## src/rtl/alu_pkg.sv

```systemverilog
// Shared definitions for the ALU arbiter slice.
// Contents:
//   - opcode constants of the shared ALU (ADD..NOR) and OP_MAX
//   - bit positions inside the 5-bit flag vector {LT, GT, EQ, NEG, ZERO}
//   - arbiter FSM state encoding
//   - is_illegal(): true for opcodes outside the defined ALU set
package alu_pkg;

  localparam logic [3:0] OP_ADD  = 4'd0;
  localparam logic [3:0] OP_SUB  = 4'd1;
  localparam logic [3:0] OP_SL   = 4'd2;
  localparam logic [3:0] OP_SR   = 4'd3;
  localparam logic [3:0] OP_AND  = 4'd4;
  localparam logic [3:0] OP_OR   = 4'd5;
  localparam logic [3:0] OP_XOR  = 4'd6;
  localparam logic [3:0] OP_NAND = 4'd7;
  localparam logic [3:0] OP_NOT  = 4'd8;
  localparam logic [3:0] OP_NOR  = 4'd9;
  localparam logic [3:0] OP_MAX  = OP_NOR;

  localparam int FLAG_ZERO = 0;
  localparam int FLAG_NEG  = 1;
  localparam int FLAG_EQ   = 2;
  localparam int FLAG_GT   = 3;
  localparam int FLAG_LT   = 4;

  typedef enum logic [1:0] {
    ST_IDLE = 2'd0,
    ST_EXEC = 2'd1,
    ST_RESP = 2'd2
  } state_t;

  function automatic logic is_illegal(input logic [3:0] op);
    return (op > OP_MAX);
  endfunction

endpackage

```

## src/rtl/alu_arbiter_if.sv

```systemverilog
// Request/response bundle between the requesters and the ALU arbiter.
// Signals:
//   req_valid/req_ready  per-requester handshake (req_ready one-hot or zero)
//   req_op/req_a/req_b   flattened per-requester opcode and operands
//   rsp_valid/rsp_ready  single tagged response handshake
//   rsp_id/rsp_res/rsp_flags/rsp_illegal  response payload
// Modports:
//   master  requester / response-consumer side
//   slave   arbiter side
interface alu_arbiter_if #(
  parameter int NUM_REQ = 4,
  parameter int DATA_W  = 32,
  parameter int ID_W    = 2
);

  logic [NUM_REQ-1:0]        req_valid;
  logic [NUM_REQ-1:0]        req_ready;
  logic [4*NUM_REQ-1:0]      req_op;
  logic [DATA_W*NUM_REQ-1:0] req_a;
  logic [DATA_W*NUM_REQ-1:0] req_b;

  logic                      rsp_valid;
  logic                      rsp_ready;
  logic [ID_W-1:0]           rsp_id;
  logic [DATA_W-1:0]         rsp_res;
  logic [4:0]                rsp_flags;
  logic                      rsp_illegal;

  modport master (
    output req_valid, req_op, req_a, req_b, rsp_ready,
    input  req_ready, rsp_valid, rsp_id, rsp_res, rsp_flags, rsp_illegal
  );

  modport slave (
    input  req_valid, req_op, req_a, req_b, rsp_ready,
    output req_ready, rsp_valid, rsp_id, rsp_res, rsp_flags, rsp_illegal
  );

endinterface

```

## src/rtl/alu_arbiter_rr_picker.sv

```systemverilog
// Combinational round-robin picker.
// Ports:
//   req        request vector
//   ptr        index where the priority search starts
//   grant      one-hot grant (zero when no request)
//   grant_idx  encoded index of the granted requester (0 when no request)
// The search wraps modulo NUM_REQ; NUM_REQ must equal 2**ID_W so the
// wrap is a plain ID_W-bit overflow.
module rr_picker #(
  parameter int NUM_REQ = 4,
  parameter int ID_W    = 2
) (
  input  logic [NUM_REQ-1:0] req,
  input  logic [ID_W-1:0]    ptr,
  output logic [NUM_REQ-1:0] grant,
  output logic [ID_W-1:0]    grant_idx
);

  always_comb begin
    logic            found;
    logic [ID_W-1:0] idx;
    grant     = '0;
    grant_idx = '0;
    found     = 1'b0;
    idx       = '0;
    for (int k = 0; k < NUM_REQ; k++) begin
      idx = ptr + ID_W'(k);
      if (!found && req[idx]) begin
        found          = 1'b1;
        grant[idx]     = 1'b1;
        grant_idx      = idx;
      end
    end
  end

endmodule

```

## src/rtl/alu_arbiter.sv

```systemverilog
// Round-robin arbiter sharing one combinational ALU among NUM_REQ requesters.
// Ports:
//   clk, rst      clock (rising edge) and synchronous active-high reset
//   bus           alu_arbiter_if slave: request handshakes and tagged response
//   alu_ctrl/a/b  registered opcode and operands driven to the ALU
//   alu_res       ALU result, captured one cycle after accept
//   alu_flags     ALU flags {LT, GT, EQ, NEG, ZERO}, captured with alu_res
// Flow: IDLE -> (accept) EXEC -> RESP -> (transfer) IDLE, or straight back
// to EXEC when a new request is accepted in the transfer cycle, giving one
// operation every two cycles at best.
module alu_arbiter
  import alu_pkg::*;
#(
  parameter int NUM_REQ = 4,
  parameter int DATA_W  = 32,
  parameter int ID_W    = 2
) (
  input  logic              clk,
  input  logic              rst,
  alu_arbiter_if.slave      bus,
  output logic [3:0]        alu_ctrl,
  output logic [DATA_W-1:0] alu_a,
  output logic [DATA_W-1:0] alu_b,
  input  logic [DATA_W-1:0] alu_res,
  input  logic [4:0]        alu_flags
);

  state_t state_reg, state_next;

  logic [ID_W-1:0]    ptr_reg;
  logic [ID_W-1:0]    id_reg;
  logic [3:0]         ctrl_reg;
  logic [DATA_W-1:0]  a_reg;
  logic [DATA_W-1:0]  b_reg;

  logic [ID_W-1:0]    rsp_id_reg;
  logic [DATA_W-1:0]  rsp_res_reg;
  logic [4:0]         rsp_flags_reg;
  logic               rsp_illegal_reg;

  logic [NUM_REQ-1:0] grant_oh;
  logic [ID_W-1:0]    grant_idx;
  logic               accept;

  // Unflattened per-requester views of the request payload.
  logic [3:0]         op_arr [NUM_REQ];
  logic [DATA_W-1:0]  a_arr  [NUM_REQ];
  logic [DATA_W-1:0]  b_arr  [NUM_REQ];

  genvar gi;
  generate
    for (gi = 0; gi < NUM_REQ; gi++) begin : g_unpack
      assign op_arr[gi] = bus.req_op[4*gi +: 4];
      assign a_arr[gi]  = bus.req_a[DATA_W*gi +: DATA_W];
      assign b_arr[gi]  = bus.req_b[DATA_W*gi +: DATA_W];
    end
  endgenerate

  rr_picker #(
    .NUM_REQ (NUM_REQ),
    .ID_W    (ID_W)
  ) u_picker (
    .req       (bus.req_valid),
    .ptr       (ptr_reg),
    .grant     (grant_oh),
    .grant_idx (grant_idx)
  );

  // A slot opens when idle, or when the pending response leaves this cycle.
  // Gated by rst so no grant strobe is seen while reset is held.
  always_comb begin
    accept = 1'b0;
    if (!rst && (|bus.req_valid)) begin
      accept = (state_reg == ST_IDLE) ||
               ((state_reg == ST_RESP) && bus.rsp_ready);
    end
  end

  // State register
  always_ff @(posedge clk) begin
    if (rst) begin
      state_reg <= ST_IDLE;
    end else begin
      state_reg <= state_next;
    end
  end

  // Next-state logic
  always_comb begin
    state_next = state_reg;
    case (state_reg)
      ST_IDLE: begin
        if (accept) state_next = ST_EXEC;
      end
      ST_EXEC: begin
        state_next = ST_RESP;
      end
      ST_RESP: begin
        if (bus.rsp_ready) state_next = accept ? ST_EXEC : ST_IDLE;
      end
      default: begin
        state_next = ST_IDLE;
      end
    endcase
  end

  // Output logic
  always_comb begin
    bus.req_ready = '0;
    bus.rsp_valid = 1'b0;
    if (accept) bus.req_ready = grant_oh;
    if (state_reg == ST_RESP) bus.rsp_valid = 1'b1;
  end

  // Operation registers, pointer and response capture. The response
  // payload has its own registers so a back-to-back accept in the transfer
  // cycle cannot disturb what the consumer is reading.
  always_ff @(posedge clk) begin
    if (rst) begin
      ptr_reg         <= '0;
      id_reg          <= '0;
      ctrl_reg        <= '0;
      a_reg           <= '0;
      b_reg           <= '0;
      rsp_id_reg      <= '0;
      rsp_res_reg     <= '0;
      rsp_flags_reg   <= '0;
      rsp_illegal_reg <= 1'b0;
    end else begin
      if (accept) begin
        ctrl_reg <= op_arr[grant_idx];
        a_reg    <= a_arr[grant_idx];
        b_reg    <= b_arr[grant_idx];
        id_reg   <= grant_idx;
        ptr_reg  <= grant_idx + 1'b1;
      end
      if (state_reg == ST_EXEC) begin
        rsp_id_reg      <= id_reg;
        rsp_res_reg     <= alu_res;
        rsp_flags_reg   <= alu_flags;
        rsp_illegal_reg <= is_illegal(ctrl_reg);
      end
    end
  end

  assign alu_ctrl        = ctrl_reg;
  assign alu_a           = a_reg;
  assign alu_b           = b_reg;
  assign bus.rsp_id      = rsp_id_reg;
  assign bus.rsp_res     = rsp_res_reg;
  assign bus.rsp_flags   = rsp_flags_reg;
  assign bus.rsp_illegal = rsp_illegal_reg;

endmodule

```

## src/flat_wrapper.sv

```systemverilog
// flat-port wrapper written by rule: the top's interface ports become plain ports
module alu_arbiter_flat import alu_pkg::*;
#(
  parameter int NUM_REQ = 4,
  parameter int DATA_W  = 32,
  parameter int ID_W    = 2
)
  (clk, rst, alu_ctrl, alu_a, alu_b, alu_res, alu_flags, bus_req_valid, bus_req_op, bus_req_a, bus_req_b, bus_rsp_ready, bus_req_ready, bus_rsp_valid, bus_rsp_id, bus_rsp_res, bus_rsp_flags, bus_rsp_illegal);
  alu_arbiter_if #(.NUM_REQ(NUM_REQ), .DATA_W(DATA_W), .ID_W(ID_W)) bus_i ();
  input  logic clk;
  input  logic rst;
  output logic [3:0] alu_ctrl;
  output logic [DATA_W-1:0] alu_a;
  output logic [DATA_W-1:0] alu_b;
  input  logic [DATA_W-1:0] alu_res;
  input  logic [4:0] alu_flags;
  input wire logic [$bits(bus_i.req_valid)-1:0] bus_req_valid;
  input wire logic [$bits(bus_i.req_op)-1:0] bus_req_op;
  input wire logic [$bits(bus_i.req_a)-1:0] bus_req_a;
  input wire logic [$bits(bus_i.req_b)-1:0] bus_req_b;
  input wire logic [$bits(bus_i.rsp_ready)-1:0] bus_rsp_ready;
  output wire logic [$bits(bus_i.req_ready)-1:0] bus_req_ready;
  output wire logic [$bits(bus_i.rsp_valid)-1:0] bus_rsp_valid;
  output wire logic [$bits(bus_i.rsp_id)-1:0] bus_rsp_id;
  output wire logic [$bits(bus_i.rsp_res)-1:0] bus_rsp_res;
  output wire logic [$bits(bus_i.rsp_flags)-1:0] bus_rsp_flags;
  output wire logic [$bits(bus_i.rsp_illegal)-1:0] bus_rsp_illegal;
  assign bus_i.req_valid = bus_req_valid;
  assign bus_i.req_op = bus_req_op;
  assign bus_i.req_a = bus_req_a;
  assign bus_i.req_b = bus_req_b;
  assign bus_i.rsp_ready = bus_rsp_ready;
  assign bus_req_ready = bus_i.req_ready;
  assign bus_rsp_valid = bus_i.rsp_valid;
  assign bus_rsp_id = bus_i.rsp_id;
  assign bus_rsp_res = bus_i.rsp_res;
  assign bus_rsp_flags = bus_i.rsp_flags;
  assign bus_rsp_illegal = bus_i.rsp_illegal;
  alu_arbiter #(.NUM_REQ(NUM_REQ), .DATA_W(DATA_W), .ID_W(ID_W)) u_core (.clk(clk), .rst(rst), .bus(bus_i), .alu_ctrl(alu_ctrl), .alu_a(alu_a), .alu_b(alu_b), .alu_res(alu_res), .alu_flags(alu_flags));
endmodule
```

## config.mk

```make
export PLATFORM = asap7
export DESIGN_NAME = alu_arbiter_flat
export DESIGN_NICKNAME = d
export VERILOG_FILES = /design/src/rtl/alu_pkg.sv /design/src/rtl/alu_arbiter_if.sv /design/src/rtl/alu_arbiter_rr_picker.sv /design/src/rtl/alu_arbiter.sv /design/src/flat_wrapper.sv
export SDC_FILE = /design/constraint.sdc
export NUM_CORES = 1
export LEC_CHECK = 0
export ABC_AREA = 0
export BUFFER_PORTS_ARGS = -buffer_cell BUFx3_ASAP7_75t_R
export CORE_MARGIN = 1
export CORE_UTILIZATION = 50
export CORNER = TC
export DETAILED_ROUTE_END_ITERATION = 12
export GPL_TIMING_DRIVEN = 0
export PLACE_DENSITY = 0.88
export SETUP_SLACK_MARGIN = 50.0
export SLEW_MARGIN = 15
export SYNTH_ARGS = -nofsm -noshare
export SYNTH_HDL_FRONTEND = slang
export SYNTH_SLANG_ARGS = --single-unit
export TNS_END_PERCENT = 30
```

## constraint.sdc

```tcl
# times in ps, capacitances in fF
create_clock -name clk -period 480 [get_ports clk]
set_clock_uncertainty 5 [all_clocks]
set_input_delay 24 -clock clk [delete_from_list [all_inputs] [get_ports clk]]
set_output_delay 24 -clock clk [all_outputs]
set_load 3 [all_outputs]
```

[Word level (Yosys, flattened, before mapping)]
Cells that the tools add are included.
Cells by class
  bitwise gates (word level): 4
  mux-type cells: 43
  $lt $le $gt $ge: 10
  add/sub/neg operators: 4
  reduce and logical (&&, ||, !) cells: 17
  equality and inequality tests: 4
Operators with widths (number)
  binary-select mux 32 bit (select 2 bit): 2
  two-way mux 32 bit: 4
  two-way mux 4 bit: 7
  two-way mux 1 bit: 14
  less-than comparator 2 x 3 -> 1 bit, second input constant: 4
  two-way mux 2 bit: 6
  bitwise OR 4 bit: 3
  logical AND 1 bit: 9
  binary-select mux 1 bit (select 2 bit): 4
  binary-select mux 4 bit (select 2 bit): 1
  demux 1 bit (select 2 bit): 4
  greater-or-equal comparator 2 x 1 -> 1 bit, second input constant: 4
  case mux 2 bit (3 select lines): 1
  adder 2 x 1 -> 2 bit, second input constant: 2
  adder 2 bit, second input constant: 2
  > comparator 4 bit, second input constant: 1
  logical NOT 1 bit: 4
  OR reduction 4 bit: 1
  greater-or-equal comparator 3 bit, second input constant: 1
  NOT 2 -> 3 bit: 1
  equality test 2 x 1 -> 1 bit, second input constant: 1
  equality test 2 bit, second input constant: 1
  logical NOT 2 bit: 1
  inequality test 2 x 1 -> 1 bit, second input constant: 1
  3 further kinds: 3
Storage, ports and cells
  output and inout port bits: 113
  register bits: 114
  bits of input ports: 316
  word-level logic and storage cells: 92

[Logic depth before layout (Yosys ltp)]
Gate-level depths: netlist of the first run.
  word-level depth: 16
  depth in mapped cells: 9
  mapped depth without buffers: 7

[Cells and area by module]
Synthesis of the first run repeated with hierarchy kept, for this count alone.
Unflattened totals
  cells, all modules: 847
  area, all modules: 97.088 um2
Modules (own cells, without submodules)
  alu_arbiter: times used 1, cells an instance 815, area each 93.633 um2, seq. area each 33.242 um2
  rr_picker: times used 1, cells an instance 32, area each 3.455 um2, seq. area each 0.000 um2

[Worst setup path after synthesis of the first run]
OpenSTA, ideal clock, no wires.
  path kind: reg-to-reg
  start point: register u_core.ptr_reg[0]
  end point: register u_core.b_reg[17] (netlist: u_core.alu_b[17])
  library setup time: 6.5 ps
  slack: 179.8 ps
  arrival time: 288.8 ps
  buffers on the path: 2
  cell stages (with the launch flop): 9
  period minus slack after synthesis: 300.2 ps
  required time: 468.5 ps
  cells stage by stage: DFFHQNx1 NAND2x1 OA211x2 BUFx6f OAI21x1 BUFx2 AO221x1 OA211x2 AO221x2
On the way
  longest elaborated chain between the ends: 16
  elaborated cells between the ends (all ways): 28
  those cells by class: add/sub: 3; mux: 18; bitwise: 1; reduce/logical: 6
RTL lines
  start: declaration: RTL line alu_arbiter.sv:30  | logic [ID_W-1:0] ptr_reg;
  start signal: assignment: RTL line alu_arbiter.sv:135  | ptr_reg <= grant_idx + 1'b1;
  branches (longest 11 deep; another with adder 2 x 1 -> 2 bit)
  two-way mux 2 bit (*): RTL line alu_arbiter_rr_picker.sv:28  | if (!found && req[idx]) begin
  NOT 2 -> 3 bit (not written as such) (*): RTL line alu_arbiter.sv:133  | b_reg <= b_arr[grant_idx];
  binary-select mux 32 bit (select 2 bit) (*): RTL line alu_arbiter.sv:133
  two-way mux 32 bit (not written as such) (*) (2 in a row): RTL line alu_arbiter.sv:133
  end signal: assignment: RTL line alu_arbiter.sv:133
  end: declaration: RTL line alu_arbiter.sv:34  | logic [DATA_W-1:0] b_reg;
Every way passes the cells marked *. The select of a mux whose other input is x is not followed.
A chain may end at the register's enable or synchronous reset.

[Final worst setup path of the first run]
  start point: register u_core.state_reg[1]
  end point: output bus_req_ready[2]
On the way
  longest elaborated chain between the ends: 5
  elaborated cells between the ends (all ways): 6
  those cells by class: eq/ne: 1; mux: 2; reduce/logical: 3
RTL lines
  start: declaration: RTL line alu_arbiter.sv:28  | state_t state_reg, state_next;
  start signal: assignment: RTL line alu_arbiter.sv:84  | state_reg <= state_next;
  equality test 2 bit: RTL line alu_arbiter.sv:75  | ((state_reg == ST_RESP) && bus.rsp_ready);
  logical AND 1 bit: RTL line alu_arbiter.sv:75
  logical OR 1 bit (*): RTL line alu_arbiter.sv:74  | accept = (state_reg == ST_IDLE) ||
  two-way mux 1 bit (*): RTL line alu_arbiter.sv:73  | if (!rst && (|bus.req_valid)) begin
  two-way mux 4 bit (*): RTL line alu_arbiter.sv:111  | if (accept) bus.req_ready = grant_oh;
  end: declaration: RTL line flat_wrapper.sv:22  | output wire logic [$bits(bus_i.req_ready)-1:0] bus_req_ready;
Mark *: on every way between the ends. The rest lies on a longest branch, timed or not.

==> results of run 1 <==
-- worst reg2reg max path, stage delays in order (launching register included) --
cell and delay [ps]:
DFFHQNx1 66, NAND2x1 27, OA211x2 32, BUFx6f 22, OAI21x1 26, BUFx3 38
BUFx2 42, AO21x1 32, BUFx2 21, AO222x2 41, BUFx2 22
-- layout by cell type (no fill, tap or decap), drive strengths merged, types with 2 or more instances in the layout --
cell and n:
BUF 869, AO21 130, INV 128, DFFHQN 114, OA211 111, AND2 109, AO221 50, AO222 34
OA21 22, NAND2 5, AND3 4, NOR2 2, OR2 2, OAI21 2
-- final timing paths --
| kind | start | to | slack, ps |
|---|---|---|---|
| hold reg to reg | u_core.id_reg[1]$_SDFFE_PP0P_ | u_core.id_reg[1]$_SDFFE_PP0P_ | 63 |
| hold / removal | bus_req_a[21] | u_core.alu_a[21]$_SDFFE_PP0P_ | 2 |
| setup reg to reg | u_core.ptr_reg[0]$_SDFFE_PP0P_ | u_core.alu_b[18]$_SDFFE_PP0P_ | 105 |
| setup / recovery | u_core.state_reg[1]$_SDFFE_PP0P_ | bus_req_ready[2] | 79 |
-- Yosys cell counts (all sizes together) --
cell type,number
INV,118
NOR2,2
OA22,1
AND2,109
AO32,1
OAI22,1
AO222,34
AO21,130
OA211,111
DFFHQN,114
AO221,50
OR4,1
AND3,4
OR3,1
XNOR2,1
AOI21,1
NAND2,5
BUF,73
OR2,2
OAI21,2
OA21,22
AOI22,1
-- metal layers --
| layer | up-vias | part of all wire |
|---|---|---|
| M1 | 4439 | - |
| M6 | 0 | 0.00043 |
| M3 | 1558 | 0.46 |
| M7 | - | 0 |
| M2 | 6280 | 0.27 |
| M4 | 411 | 0.17 |
| M5 | 6 | 0.095 |
-- metrics by stage --
| step | util | hold WS, ps | cells | instance area (um2) |
|---|---|---|---|---|
| after floorplan | - | 13.71 | 784 | 97.09 |
| after global placement | 0.7195 | 30.29 | 1314 | 137.5 |
| after detailed placement | 0.7195 | 30.90 | 1314 | 137.5 |
| after CTS | 0.8531 | -23.72 | 1616 | 163.0 |
| after global routing | 0.8824 | -0.1312 | 1693 | 168.6 |
| final | 0.8824 | 2.437 | 1693 | 168.6 |
-- kinds of logic after synthesis --
family,synth area share
AO/OA/AOI/OAI,0.4212
buffers and inverters,0.1191
AND/OR/NAND/NOR,0.1156
flip-flops,0.3424
XOR/XNOR,0.001652
-- layout make-up --
cell class	count	area share
well taps	102	0.01764
inverters	118	0.03104
clock buffers	21	0.02706
multi-input cells	479	0.3100
plain buffers	73	0.03752
clock inverters	11	0.007522
repair buffers	775	0.3720
flip-flops and latches	114	0.1971
-- power by group through the flow --
| stage | combinational [W] | sequential (W) | clock, W |
|---|---|---|---|
| after floorplan | 0.000338 | 0.000375 | 0 |
| after global placement | 0.000498 | 0.000376 | 0 |
| after detailed placement | 0.000501 | 0.000376 | 0 |
| after CTS | 0.000569 | 0.000368 | 0.000351 |
| after global routing | 0.000627 | 0.000371 | 0.000364 |
| final | 0.000614 | 0.000370 | 0.000359 |
-- timing repair --
item                                   in CTS  in global routing
endpoints found under the hold margin      90                 43
resized for setup                           0                  0
hold buffers                              270                 77
==> impl_metrics.env, run 1 <==
export IMPL_ir_drop_uv=3679
export IMPL_p_sw_w=0.0004382
export IMPL_p_per_area_nw_per_um2=7962
export IMPL_ys_warn_count=1
export IMPL_grtUsageTotal=0.1933
export IMPL_grt_pass1_vias=11458
export IMPL_synthDominantCellAreaShare=0.3424
export IMPL_grt_busiest_layer="M2"
export IMPL_startpoint_type="register"
export IMPL_n_antenna_cell=0
export IMPL_insertion_delay_ps=84
export IMPL_whs_path_depth=4
export IMPL_wirelength_um=4633
export IMPL_cpMostUsedCell="BUFx3"
export IMPL_hpwl_um=2683
export IMPL_synth_top_cells_by_area="DFFHQNx1, OA211x2, AO21x1"
export IMPL_cp_max_fo=10
export IMPL_nNetsFinal=1894
export IMPL_drc_errors=0
export IMPL_grt_use_m4=0.08946
export IMPL_drt_m2_wl_um=1252
export IMPL_syn_nets=1100
export IMPL_cp_num_cells=8
export IMPL_worstSetupEndpointType="output pin"
export IMPL_synth_cell_type_count=31
export IMPL_cts_buffers_inserted=17
export IMPL_avgSynthCellArea_um2=0.1238
export IMPL_path_class="reg2out"
export IMPL_io_pins=429
export IMPL_worstPathArrival_ps=372
export IMPL_core_area_um2=191.1
export IMPL_rsz0062_at_grt="false"
export IMPL_crit_family="buffers and inverters"
export IMPL_use_m2=0.3827
export IMPL_synth_seq_cells=114
export IMPL_layout_setup_ws_ps=79.25
export IMPL_use_m3=0.3762
export IMPL_clkSlewWorstSetupHoldPaths_ps=15
export IMPL_pre_cts_ws_ps=146.8
export IMPL_vias=12694
export IMPL_ant_nets=0
export IMPL_hold_class="in2reg"
export IMPL_drv_cap=0
export IMPL_finalSetupTns_ps=0
export IMPL_status="complete, no violations"
export IMPL_clockBufferDepth=2
export IMPL_combPwrFrac=0.457
export IMPL_relSlewSlack=0.7678
export IMPL_drive_gt1_frac=0.7398
export IMPL_period_needed_ps=400.8
export IMPL_seq_area_frac_synth=0.3424
export IMPL_final_hold_viol_count=0
export IMPL_switching_share=0.3264
export IMPL_setup_viol_count_final=0
export IMPL_cp_num_buf_inv=4
export IMPL_synth_cells=784
export IMPL_overflow=0
export IMPL_power_w=0.001343
export IMPL_cts_sinks=114
export IMPL_routedWlPerCell_um=2.737
export IMPL_yosys_area_top_type="DFFHQNx1"
export IMPL_syn2layout_area_growth_pct=73.69
export IMPL_rr_worst_depth=10
export IMPL_cts_tree="done"
export IMPL_pwr_share_seq=0.276
export IMPL_leakage_nw=169.4
export IMPL_grt_pass1_wl_um=6052
export IMPL_timing_final_crit_share=0.8349
export IMPL_synth_area_um2=97.09
export IMPL_die_y_um=15.93
export IMPL_cts_root_buf="BUFx4"
export IMPL_wl_m4_um=783
export IMPL_gp_congestion=0.6040
export IMPL_routed_wl_m3_um=2152
export IMPL_clockPowerShare=0.267
export IMPL_max_freq_ghz=2.495
export IMPL_vias_per_cell=7.498
export IMPL_fillers=684
export IMPL_intPower_w=0.0009042
export IMPL_slew_violations=0
export IMPL_initial_core_util=0.5080
export IMPL_crit_path_cell_trace="BUFx6f > OA21x2 > AND2x4 > NAND2x2 > INVx5 > AND3x2 > BUFx3 > BUFx3"
export IMPL_crit_slowest_cell="DFFHQNx1"
export IMPL_multi_input_area_um2=52.28
export IMPL_postCtsSetupBuffers=0
export IMPL_drt_iter0_drc=399
export IMPL_worst_ep_required_time_ps=451
export IMPL_h_tree_depth=4
export IMPL_max_stage_delay_ps=56
export IMPL_grt_max_degree=17
export IMPL_port_buffers=428
export IMPL_rows=51
export IMPL_seqCellArea_um2=33.24
export IMPL_die_area_um2=253.9
export IMPL_tightestPinTransition_ps=74.32
export IMPL_die_x_um=15.93
export IMPL_firstDrtPassIters=4
No activity file was read; power rests on OpenSTA's default activity.
==> inputs of run 2 (changes only) <==
Settings changed: CORE_UTILIZATION 50 to 42, PLACE_DENSITY 0.88 to 0.79.
Clock period 480 ps to 320 ps, I/O delays scaled along.
==> impl_metrics.env, run 2 (synthesized netlist as in run 1, its figures left out) <==
export IMPL_drc_errors=0
export IMPL_placedCellCount=1324
export IMPL_insertion_delay_ps=83
export IMPL_rows=56
export IMPL_relSlewSlack=0.7801
export IMPL_status="finished with violations"
export IMPL_initial_core_util=0.4232
export IMPL_cp_startpoint="u_core.ptr_reg[0]$_SDFFE_PP0P_"
export IMPL_cts_buffers_inserted=17
export IMPL_syn2layout_area_growth_pct=89.53
export IMPL_worstSetupEndpointType="output pin"
export IMPL_io_pins=429
export IMPL_core_area_um2=229.4
export IMPL_grtUsageTotal=0.1534
export IMPL_die_y_um=17.20
export IMPL_period_needed_ps=348.6
export IMPL_h_tree_depth=4
export IMPL_final_util=0.8020
export IMPL_worstHoldStart="bus_req_a[111]"
export IMPL_tightestPinTransition_ps=70.37
export IMPL_clkSlewWorstSetupHoldPaths_ps=16
export IMPL_leakage_nw=189.0
export IMPL_port_buffers=428
export IMPL_ir_drop_uv=4221
export IMPL_cp_max_fo=4
export IMPL_vias_per_cell=6.984
export IMPL_wirelength_um=4497
export IMPL_overflow=0
export IMPL_vias=12886
export IMPL_die_area_um2=296.0
export IMPL_clockBufferDepth=2
export IMPL_layout_setup_ws_ps=-28.60
export IMPL_path_class="reg2out"
export IMPL_timing_final_crit_share=1.089
export IMPL_mostFrequentLayoutCell="BUFx2"
export IMPL_worst_ep_required_time_ps=299
export IMPL_grt_max_degree=17
export IMPL_hold_class="in2reg"
export IMPL_p_per_area_nw_per_um2=10960
export IMPL_firstDrtPassIters=5
export IMPL_reg2reg_from="u_core.ptr_reg[0]$_SDFFE_PP0P_"
export IMPL_final_cell_mix="BUFx2, BUFx3, AO21x1, INVx1, DFFHQNx1"
export IMPL_die_x_um=17.20
export IMPL_drt_iter0_drc=289
export IMPL_worstPathArrival_ps=328
export IMPL_rsz0062_at_grt="true"
export IMPL_n_antenna_cell=0
export IMPL_violations="negative setup slack"
export IMPL_hpwl_um=2771
export IMPL_cts_sinks=114
export IMPL_drv_cap=0
export IMPL_nNetsFinal=2036
export IMPL_ant_nets=0
export IMPL_grt_pass1_vias=11197
export IMPL_power_w=0.002016
export IMPL_final_cells=1845
export IMPL_routedWlPerCell_um=2.437
export IMPL_fillers=952
export IMPL_final_hold_viol_count=0
export IMPL_max_freq_ghz=2.869
export IMPL_cts_tree="done"
export IMPL_cts_root_buf="BUFx4"
export IMPL_drive_gt1_frac=0.7611
export IMPL_setup_viol_count_final=67
export IMPL_grt_pass1_wl_um=5767
export IMPL_slew_violations=0
export IMPL_gp_congestion=0.6180
export IMPL_startpoint_type="register"
-- run 2: changes by cell type in the layout (fill, tap and decap cells not counted), sizes merged --
cell     change
BUF        +140
CKINVDC      +1
INV          +1
-- run 2: critical path: stages (launching register included) --
cell and delay, ps:
DFFHQNx1 63, NAND2x1 23, OA211x2 30, BUFx6f 18, OA21x2 25, BUFx6f 21, BUFx12f 16, AND3x1 23
BUFx3 22
-- run 2: cell type report --
| class | count | area (um2) | area share |
|---|---|---|---|
| sequential | 114 | 33.24 | 0.1807 |
| multi-input combinational | 479 | 53.17 | 0.2890 |
| clock inverter | 13 | 1.618 | 0.008795 |
| inverter | 118 | 5.234 | 0.02844 |
| clock buffer | 19 | 3.776 | 0.02052 |
| tap | 112 | 3.266 | 0.01775 |
| buffer | 73 | 8.354 | 0.04540 |
| timing repair buffer | 917 | 75.35 | 0.4095 |
-- run 2: routing by layer --
metal | wire length (um) | track usage | share of wire
M5 | 335 | 0.07674 | 0.074
M4 | 669 | 0.06758 | 0.15
M2 | 1315 | 0.3199 | 0.29
M6 | 0 | 0 | 0
M7 | 0 | 0 | 0
M3 | 2176 | 0.2919 | 0.48
-- run 2: worst paths after layout --
kind	endpoint	slack [ps]	cells after the start
setup / recovery	bus_req_ready[1]	-29	8
hold / removal	u_core.alu_a[15]$_SDFFE_PP0P_	2	5
hold reg to reg	u_core.id_reg[0]$_SDFFE_PP0P_	61	2
setup reg to reg	u_core.alu_b[23]$_SDFFE_PP0P_	-27	10
-- run 2: timing repair --
| action | 4_1_cts | 5_1_grt |
|---|---|---|
| hold buffers | 278 | 166 |
| hold endpoints to repair | 105 | 53 |
| pin swaps | 17 | 21 |
| setup buffers | 27 | 11 |
| setup endpoints to repair | 77 | 77 |
| gates resized for setup | 65 | 29 |
| cloned | 4 | 3 |
-- run 2: where the power goes --
group          internal (W)  total (W)  switching, W
clock network      0.000266   0.000480      0.000214
logic              0.000566   0.000984      0.000418
registers          0.000531   0.000553     0.0000212
-- run 2: per-stage QoR --
| stage | TNS, ps | area, um2 | setup WS [ps] | hold slack, ps |
|---|---|---|---|---|
| floorplan | 0 | 97.79 | 21.82 | 5.709 |
| global placement | -184.2 | 138.5 | -11.71 | 22.21 |
| detailed placement | -149.1 | 138.5 | -10.01 | 22.38 |
| CTS | -386.2 | 169.4 | -24.99 | -28.14 |
| global route | -1311 | 184.0 | -38.63 | 0.2241 |
| finish | -773.7 | 184.0 | -28.60 | 2.284 |
